File: src/rtl/debug_display_mux_pkg.sv
// debug_pkg: shared constants, mode enum and one-hot decode helper for the
// debug display selector.
//   SEG_DASH / SEG_BLANK : active-low segment patterns for '-' and all-off
//   mode_e               : display mode decoded from the debounced switches
//   onehot_index()       : index of the single set bit, plus a one-hot flag
package debug_pkg;

  localparam logic [7:0]  SEG_DASH  = 8'hBF;
  localparam logic [7:0]  SEG_BLANK = 8'hFF;
  localparam int unsigned MAX_CH    = 16;

  typedef enum logic [1:0] {
    MODE_INVALID,
    MODE_MANUAL,
    MODE_SCROLL
  } mode_e;

  // ok is set only when exactly one bit of vec is high; idx is then its position.
  function automatic void onehot_index(input  logic [MAX_CH-1:0] vec,
                                       output int unsigned       idx,
                                       output logic              ok);
    int unsigned cnt;
    cnt = 0;
    idx = 0;
    for (int unsigned i = 0; i < MAX_CH; i++) begin
      if (vec[i]) begin
        cnt = cnt + 1;
        idx = i;
      end
    end
    ok = (cnt == 1);
  endfunction

endpackage

File: src/rtl/debug_display_mux_if.sv
// debug_display_mux_if: switch/digit inputs and display outputs of the
// debug display selector.
//   DSW    : [N_CH-1:0] one-hot channel select, [N_CH] scroll enable (async)
//   DIGITS : N_CH channels of N_DIG active-low digit patterns
//   SEG    : registered segment output of the shown channel
//   CH_IDX : channel currently shown
//   SCROLL : scroll mode active
//   VALID  : SEG shows a real channel
// master drives DSW/DIGITS, slave (the selector) drives the display side.
interface debug_display_mux_if #(
  parameter int unsigned N_CH  = 6,
  parameter int unsigned N_DIG = 2
);
  localparam int unsigned CH_W = $clog2(N_CH);

  logic [N_CH:0]            DSW;
  logic [N_CH*N_DIG*8-1:0]  DIGITS;
  logic [N_DIG*8-1:0]       SEG;
  logic [CH_W-1:0]          CH_IDX;
  logic                     SCROLL;
  logic                     VALID;

  modport master (output DSW, DIGITS, input  SEG, CH_IDX, SCROLL, VALID);
  modport slave  (input  DSW, DIGITS, output SEG, CH_IDX, SCROLL, VALID);
endinterface

File: src/rtl/debug_display_mux_debounce.sv
// dsw_debounce: 2-FF synchroniser plus debounce for a bank of switches.
//   i_clk, i_rst : clock, synchronous active-high reset
//   i_async      : raw switch inputs (W bits)
//   o_stable     : accepted switch value, updated once the synchronised value
//                  has been constant for DEB_CYCLES cycles
module dsw_debounce #(
  parameter int unsigned W          = 7,
  parameter int unsigned DEB_CYCLES = 1_000_000
) (
  input  logic         i_clk,
  input  logic         i_rst,
  input  logic [W-1:0] i_async,
  output logic [W-1:0] o_stable
);
  localparam int unsigned CNT_W = $clog2(DEB_CYCLES + 1);

  logic [W-1:0]     r_s1;
  logic [W-1:0]     r_s2;
  logic [W-1:0]     r_cand;
  logic [W-1:0]     r_stable;
  logic [CNT_W-1:0] r_cnt;
  logic             w_accept;

  // s2 has already been constant for one cycle on the edge where the
  // candidate catches up with it, so acceptance fires one count early.
  assign w_accept = (DEB_CYCLES <= 2) || (int'(r_cnt) + 1 >= int'(DEB_CYCLES) - 1);

  always_ff @(posedge i_clk) begin
    if (i_rst) begin
      r_s1     <= '0;
      r_s2     <= '0;
      r_cand   <= '0;
      r_stable <= '0;
      r_cnt    <= '0;
    end else begin
      r_s1   <= i_async;
      r_s2   <= r_s1;
      r_cand <= r_s2;
      if (DEB_CYCLES == 1) begin
        r_stable <= r_s2;
        r_cnt    <= '0;
      end else if (r_s2 != r_cand || r_s2 == r_stable) begin
        r_cnt <= '0;
      end else if (w_accept) begin
        r_stable <= r_s2;
        r_cnt    <= '0;
      end else begin
        r_cnt <= r_cnt + CNT_W'(1);
      end
    end
  end

  assign o_stable = r_stable;
endmodule

File: src/rtl/debug_display_mux.sv
// debug_display_mux: selects one of N_CH measurement channels (N_DIG digits
// each) for the 7-segment display, by one-hot DIP switch or automatic scroll.
//   CLK, RST : clock, synchronous active-high reset
//   bus      : debug_display_mux_if.slave (DSW, DIGITS in; SEG, CH_IDX,
//              SCROLL, VALID out, all outputs registered)
// Optional feature: define DEBUG_DISPLAY_BLINK_EN to blink dash/blank on an
// invalid selection (BLINK_HALF cycles per phase); otherwise steady dashes.
module debug_display_mux
  import debug_pkg::*;
#(
  parameter int unsigned N_CH       = 6,
  parameter int unsigned N_DIG      = 2,
  parameter int unsigned DWELL      = 100_000_000,
  parameter int unsigned DEB_CYCLES = 1_000_000,
  parameter int unsigned BLINK_HALF = 25_000_000
) (
  input  logic                  CLK,
  input  logic                  RST,
  debug_display_mux_if.slave    bus
);
  localparam int unsigned SEG_W = N_DIG * 8;
  localparam int unsigned CH_W  = $clog2(N_CH);
  localparam int unsigned DW_W  = $clog2(DWELL);

  logic [N_CH:0]      w_stable;
  mode_e              w_mode;
  int unsigned        w_onehot_idx;
  logic               w_onehot_ok;
  logic [CH_W-1:0]    w_man_idx;
  logic [CH_W-1:0]    w_next_scroll_idx;
  logic [SEG_W-1:0]   w_seg_man;
  logic [SEG_W-1:0]   w_seg_scroll;
  logic [SEG_W-1:0]   w_seg_invalid;

  logic [SEG_W-1:0]   r_seg;
  logic [CH_W-1:0]    r_ch_idx;
  logic [DW_W-1:0]    r_dwell;
  logic               r_scroll;
  logic               r_valid;

  dsw_debounce #(
    .W          (N_CH + 1),
    .DEB_CYCLES (DEB_CYCLES)
  ) u_debounce (
    .i_clk    (CLK),
    .i_rst    (RST),
    .i_async  (bus.DSW),
    .o_stable (w_stable)
  );

  always_comb begin
    w_onehot_idx = 0;
    w_onehot_ok  = 1'b0;
    onehot_index(MAX_CH'(w_stable[N_CH-1:0]), w_onehot_idx, w_onehot_ok);
    if (w_stable[N_CH])   w_mode = MODE_SCROLL;
    else if (w_onehot_ok) w_mode = MODE_MANUAL;
    else                  w_mode = MODE_INVALID;
  end

  assign w_man_idx         = CH_W'(w_onehot_idx);
  assign w_next_scroll_idx = (r_ch_idx == CH_W'(N_CH - 1)) ? '0 : r_ch_idx + CH_W'(1);
  assign w_seg_man         = bus.DIGITS[w_onehot_idx * SEG_W +: SEG_W];
  // Scroll shows the already-registered index, so SEG trails CH_IDX by one edge.
  assign w_seg_scroll      = bus.DIGITS[r_ch_idx * SEG_W +: SEG_W];

`ifdef DEBUG_DISPLAY_BLINK_EN
  localparam int unsigned BL_W = $clog2(BLINK_HALF + 1);

  logic [BL_W-1:0] r_blink_cnt;
  logic            r_blink_phase;

  // Held at dash phase outside the invalid mode so every entry starts on dashes.
  always_ff @(posedge CLK) begin
    if (RST || w_mode != MODE_INVALID) begin
      r_blink_cnt   <= '0;
      r_blink_phase <= 1'b0;
    end else if (r_blink_cnt == BL_W'(BLINK_HALF - 1)) begin
      r_blink_cnt   <= '0;
      r_blink_phase <= ~r_blink_phase;
    end else begin
      r_blink_cnt <= r_blink_cnt + BL_W'(1);
    end
  end

  assign w_seg_invalid = {N_DIG{r_blink_phase ? SEG_BLANK : SEG_DASH}};
`else
  assign w_seg_invalid = {N_DIG{SEG_DASH}};
`endif

  always_ff @(posedge CLK) begin
    if (RST) begin
      r_seg    <= {N_DIG{SEG_DASH}};
      r_ch_idx <= '0;
      r_dwell  <= '0;
      r_scroll <= 1'b0;
      r_valid  <= 1'b0;
    end else begin
      r_scroll <= (w_mode == MODE_SCROLL);
      unique case (w_mode)
        MODE_SCROLL: begin
          r_valid <= 1'b1;
          r_seg   <= w_seg_scroll;
          // r_scroll low here means the scroll bit has just been accepted.
          if (!r_scroll) begin
            r_ch_idx <= '0;
            r_dwell  <= '0;
          end else if (r_dwell == DW_W'(DWELL - 1)) begin
            r_dwell  <= '0;
            r_ch_idx <= w_next_scroll_idx;
          end else begin
            r_dwell <= r_dwell + DW_W'(1);
          end
        end
        MODE_MANUAL: begin
          r_valid  <= 1'b1;
          r_seg    <= w_seg_man;
          r_ch_idx <= w_man_idx;
          r_dwell  <= '0;
        end
        default: begin
          r_valid <= 1'b0;
          r_seg   <= w_seg_invalid;
          r_dwell <= '0;
        end
      endcase
    end
  end

  assign bus.SEG    = r_seg;
  assign bus.CH_IDX = r_ch_idx;
  assign bus.SCROLL = r_scroll;
  assign bus.VALID  = r_valid;
endmodule
File: src/flat_wrapper.sv
// flat-port wrapper written by rule: the top's interface ports become plain ports
module debug_display_mux_flat import debug_pkg::*;
#(
  parameter int unsigned N_CH       = 6,
  parameter int unsigned N_DIG      = 2,
  parameter int unsigned DWELL      = 100_000_000,
  parameter int unsigned DEB_CYCLES = 1_000_000,
  parameter int unsigned BLINK_HALF = 25_000_000
)
  (CLK, RST, bus_DSW, bus_DIGITS, bus_SEG, bus_CH_IDX, bus_SCROLL, bus_VALID);
  debug_display_mux_if #(.N_CH(N_CH), .N_DIG(N_DIG)) bus_i ();
  input  logic CLK;
  input  logic RST;
  input wire logic [$bits(bus_i.DSW)-1:0] bus_DSW;
  input wire logic [$bits(bus_i.DIGITS)-1:0] bus_DIGITS;
  output wire logic [$bits(bus_i.SEG)-1:0] bus_SEG;
  output wire logic [$bits(bus_i.CH_IDX)-1:0] bus_CH_IDX;
  output wire logic [$bits(bus_i.SCROLL)-1:0] bus_SCROLL;
  output wire logic [$bits(bus_i.VALID)-1:0] bus_VALID;
  assign bus_i.DSW = bus_DSW;
  assign bus_i.DIGITS = bus_DIGITS;
  assign bus_SEG = bus_i.SEG;
  assign bus_CH_IDX = bus_i.CH_IDX;
  assign bus_SCROLL = bus_i.SCROLL;
  assign bus_VALID = bus_i.VALID;
  debug_display_mux #(.N_CH(N_CH), .N_DIG(N_DIG), .DWELL(DWELL), .DEB_CYCLES(DEB_CYCLES), .BLINK_HALF(BLINK_HALF)) u_core (.CLK(CLK), .RST(RST), .bus(bus_i));
endmodule
File: config.mk
export PLATFORM = ihp-sg13g2
export DESIGN_NAME = debug_display_mux_flat
export DESIGN_NICKNAME = d
export VERILOG_FILES = /design/src/rtl/debug_display_mux_pkg.sv /design/src/rtl/debug_display_mux_if.sv /design/src/rtl/debug_display_mux_debounce.sv /design/src/rtl/debug_display_mux.sv /design/src/flat_wrapper.sv
export SDC_FILE = /design/constraint.sdc
export NUM_CORES = 1
export LEC_CHECK = 0
export ABC_AREA = 1
export BUFFER_PORTS_ARGS = -buffer_cell sg13g2_buf_4
export CAP_MARGIN = 20
export CORE_MARGIN = 20
export CORE_UTILIZATION = 57
export DETAILED_ROUTE_END_ITERATION = 8
export PLACE_DENSITY = 0.83
export SYNTH_ARGS = -nofsm -noshare
export SYNTH_HDL_FRONTEND = slang
export SYNTH_SLANG_ARGS = --single-unit
File: constraint.sdc
create_clock -name CLK -period 2.5 [get_ports CLK]
set_input_delay 0.125 -clock CLK [delete_from_list [all_inputs] [get_ports CLK]]
set_output_delay 0.125 -clock CLK [all_outputs]
set_load 0.1 [all_outputs]
==> impl_metrics.toml <==
[outcome]
status = "complete, but fails checks"
violations = "max-fanout violations"

[clock_network]
root_buffer = "buf_4"
cts_tree = "built"
h-tree-depth = 4
clock_path_buffers = 2
clock_sinks = 96
cts.clk_slew.worst_paths_ns = 0.04
numCtsBuffers = 17
clk_latency_ns = 0.34

[route]
wl_metal2_mm = 12.2
wirelength_mm = 23.7
drt_iter0_drc = 353
avgRoutedWirePerCell_um = 22.4
postRouteAntennaNets = 0
wl_metal3_mm = 10.2
viasPerCell = 5.83
drc = 0
vias = 6167
dr_wl_metal4_mm = 1.26
first_pass_iters = 5

[power_and_ir_drop]
comb_power_share_pct = 6.9
power_frac_clock_pct = 27.4
ir_drop_mv = 5.76
powerDensity_nw_per_um2 = 225
leakage_nw = 349
sw_frac_of_total_pct = 15.1
p_switching_mw = 0.475
p_int_mw = 2.66
p_total_mw = 3.14
p_seq_share_pct = 65.7

[yosys]
synth_area_sq_um = 10800
synth_top_area_share_pct = 43.7
ys_seq_elements = 96
yosysWarnings = 1
ys_seq_area_share_pct = 43.7
synthDistinctLibCells = 27
synth_area_leaders = "dfrbpq_1 (44%), o21ai_1 (8.3%), a21oi_1 (6.4%)"
synthCells = 786
syn_area_per_cell_sq_um = 13.7
synth_top_area_cell = "dfrbpq_1"

[timing]
fin_crit_sh_pct = 92.7
slew_violations = 0
period_needed_ns = 2.32
fin_skew_ns = 0.00953
setup_viol = 0
setup_tns_ns = 0
slew_headroom_pct = 88.1
tightest_slew_ns = 0.298
hold_violations = 0
drv_fanout = 1
setup_slack_ns = 0.183
fmax_mhz = 432

[global_route]
grt_max_degree = 17
grt_pass1_vias = 5819
antenna_found_initial = 0
grtUsageTotal_pct = 10.1
grt_first_pass_wirelength_mm = 36.8
grt-ovfl-total = 0

[worst_setup_path]
worst-path-buf-inv = 2
crit_path_end_kind = "flop"
crit_path_start_kind = "flop"
crit_top_cell = "nand2_1"
worstPathCellList = "nand3_1 > nor3_2 > nand3_1 > nor2_2 > nand2_2 > nor2_2 > nand3_1 > nor2b_2 > nand2_1 > xnor2_1 > nand2_1 > nand2_1 > nand2_1 > nand2_2 > buf_1 > nand3_1 > buf_4 > nand2_1 > nor2b_1"
max_stage_delay_ns = 0.22
crit_path_max_fanout = 8
arrival_ns = 2.53
critical_path_required_ns = 2.71
crit_type = "reg2reg"
crit_family = "simple AND/OR/NAND/NOR gates"
crit_slowest_cell = "dfrbpq_1"

[place]
place_hpwl_mm = 19.1
gp_congestion = 0.564
place_area_sq_um = 13300
port-buffer-count = 125
dp_slack_ns = 0.118

[final_layout]
layout-drive-gt1-share_pct = 16.5
antennaDiodeCount = 0
final_cell_area_sq_um = 14000
fin_nets = 1164
area_growth_pct = 29.9
final_util_pct = 77.2

[min_path]
hold_path_class = "in2reg"

[floorplanning]
std_cell_rows = 35
ios = 126
dieArea_sq_um = 31500
taps = 0
core_area_sq_um = 18100
die_y_um = 177
die_x_um = 177
initial_core_util_pct = 59.4

[job]
drv_cap = 0
[Yosys cell counts (all sizes together)]
| cell | count |
|---|---|
| a21o | 16 |
| a21oi | 76 |
| a221oi | 12 |
| a22oi | 16 |
| and2 | 3 |
| buf | 44 |
| dfrbpq | 96 |
| inv | 89 |
| nand2 | 93 |
| nand2b | 19 |
| nand3 | 23 |
| nand4 | 17 |
| nor2 | 83 |
| nor2b | 33 |
| nor3 | 34 |
| nor4 | 8 |
| o21ai | 98 |
| tiehi | 1 |
| xnor2 | 19 |
| xor2 | 6 |
[per-layer routing]
layer	up-vias	GRT usage, %	share of wire, %
Metal5	-	0	0.10
Metal4	4	0.131	5.3
Metal3	258	14.7	43
Metal2	2748	26.9	52
Metal1	3157	-	-
[area by class of cell]
class / count / area (sq um)
Inverter: 89 / 484
Tie cell: 96 / 697
Fill cell: 791 / 4130
Multi-Input combinational cell: 556 / 5210
Timing Repair Buffer: 203 / 2490
Sequential cell: 96 / 4700
Clock buffer: 17 / 392
[state kept, by name (all words and copies together), names as in the netlist]
name,flops
u_core.bus.CH_IDX,3
u_core.bus.SCROLL,1
u_core.u_debounce.r_cand,7
u_core.u_debounce.o_stable,7
u_core.bus.VALID,1
u_core.u_debounce.r_cnt,20
u_core.r_dwell,27
u_core.bus.SEG,16
u_core.u_debounce.r_s2,7
u_core.u_debounce.r_s1,7
[kinds of logic (layout without fill, tap and decap cells)]
family	Yosys count	after routing	synth area share, %
buffers and inverters	133	309	7.76
AOI/OAI and AO/OA	218	218	19.8
DFF	96	96	43.7
xor gates and xnor gates	25	25	3.38
other	1	96	0.0675
and+or+nand+nor	313	313	25.2
[power groups by stage]
stage          clock network, mW  logic (mW)  registers [mW]
2_1_floorplan                  0      0.0867            2.08
3_3_place_gp                   0       0.196            2.08
3_5_place_dp                   0       0.201            2.09
4_1_cts                    0.888       0.210            2.06
5_1_grt                    0.943       0.237            2.06
6_report                   0.859       0.218            2.06
[through the flow]
stage / instances / hold slack (ns)
3_5_place_dp: 1020 / 0.251
5_1_grt: 1057 / 0.0764
4_1_cts: 1045 / 0.0844
6_report: 1057 / 0.0997
2_1_floorplan: 881 / 0.215
3_3_place_gp: 1020 / 0.250
[path summary, 6_finish.rpt]
path | start | to | slack, ns | depth (start not counted)
max reg2reg | u_core.u_debounce.r_cnt[0]$_SDFF_PP0_ | u_core.u_debounce.o_stable[1]$_SDFFE_PP0P_ | 0.18 | 19
min reg2reg | u_core.u_debounce.r_s1[5]$_SDFF_PP0_ | u_core.u_debounce.r_s2[5]$_SDFF_PP0_ | 0.26 | 1
min | bus_DIGITS[69] | u_core.bus.SEG[5]$_SDFF_PP1_ | 0.1 | 5
max | u_core.u_debounce.r_cnt[0]$_SDFF_PP0_ | u_core.u_debounce.o_stable[1]$_SDFFE_PP0P_ | 0.18 | 19
[worst register-to-register path, stage delays in order (launching register included)]
cell	delay, ns
dfrbpq_1	0.22
nand3_1	0.15
nor3_2	0.16
nand3_1	0.17
nor2_2	0.09
nand2_2	0.06
nor2_2	0.06
nand3_1	0.11
nor2b_2	0.13
nand2_1	0.10
xnor2_1	0.13
nand2_1	0.10
nand2_1	0.05
nand2_1	0.08
nand2_2	0.04
buf_1	0.15
nand3_1	0.15
buf_4	0.12
nand2_1	0.03
nor2b_1	0.09
[layout by cell type, fill, tap and decap left out, types with 2 or more instances in the layout]
cell	synthesis	routed
a21o_1	16	16
a21oi_1	76	76
a221oi_1	12	12
a22oi_1	16	16
and2_1	3	3
buf_1	41	66
buf_4	2	128
buf_8	1	17
dfrbpq_1	96	96
dlygate4sd3_1	0	8
inv_1	89	89
nand2_1	84	84
nand2_2	9	9
nand2b_1	19	19
nand3_1	23	23
nand4_1	17	17
nor2_1	80	80
nor2_2	3	3
nor2b_1	28	28
nor2b_2	5	5
nor3_1	25	25
nor3_2	9	9
nor4_1	6	6
nor4_2	2	2
o21ai_1	98	98
tiehi	1	96
xnor2_1	19	19
xor2_1	6	6
[timing repair]
action                                  4_1_cts  5_1_grt
endpoints found under the setup margin        0       27
setup buffers                                 0       12
resized for setup                             0        0
hold endpoints to repair                      9        0
hold buffers                                  8        0
(Power assumes the default switching activity.)
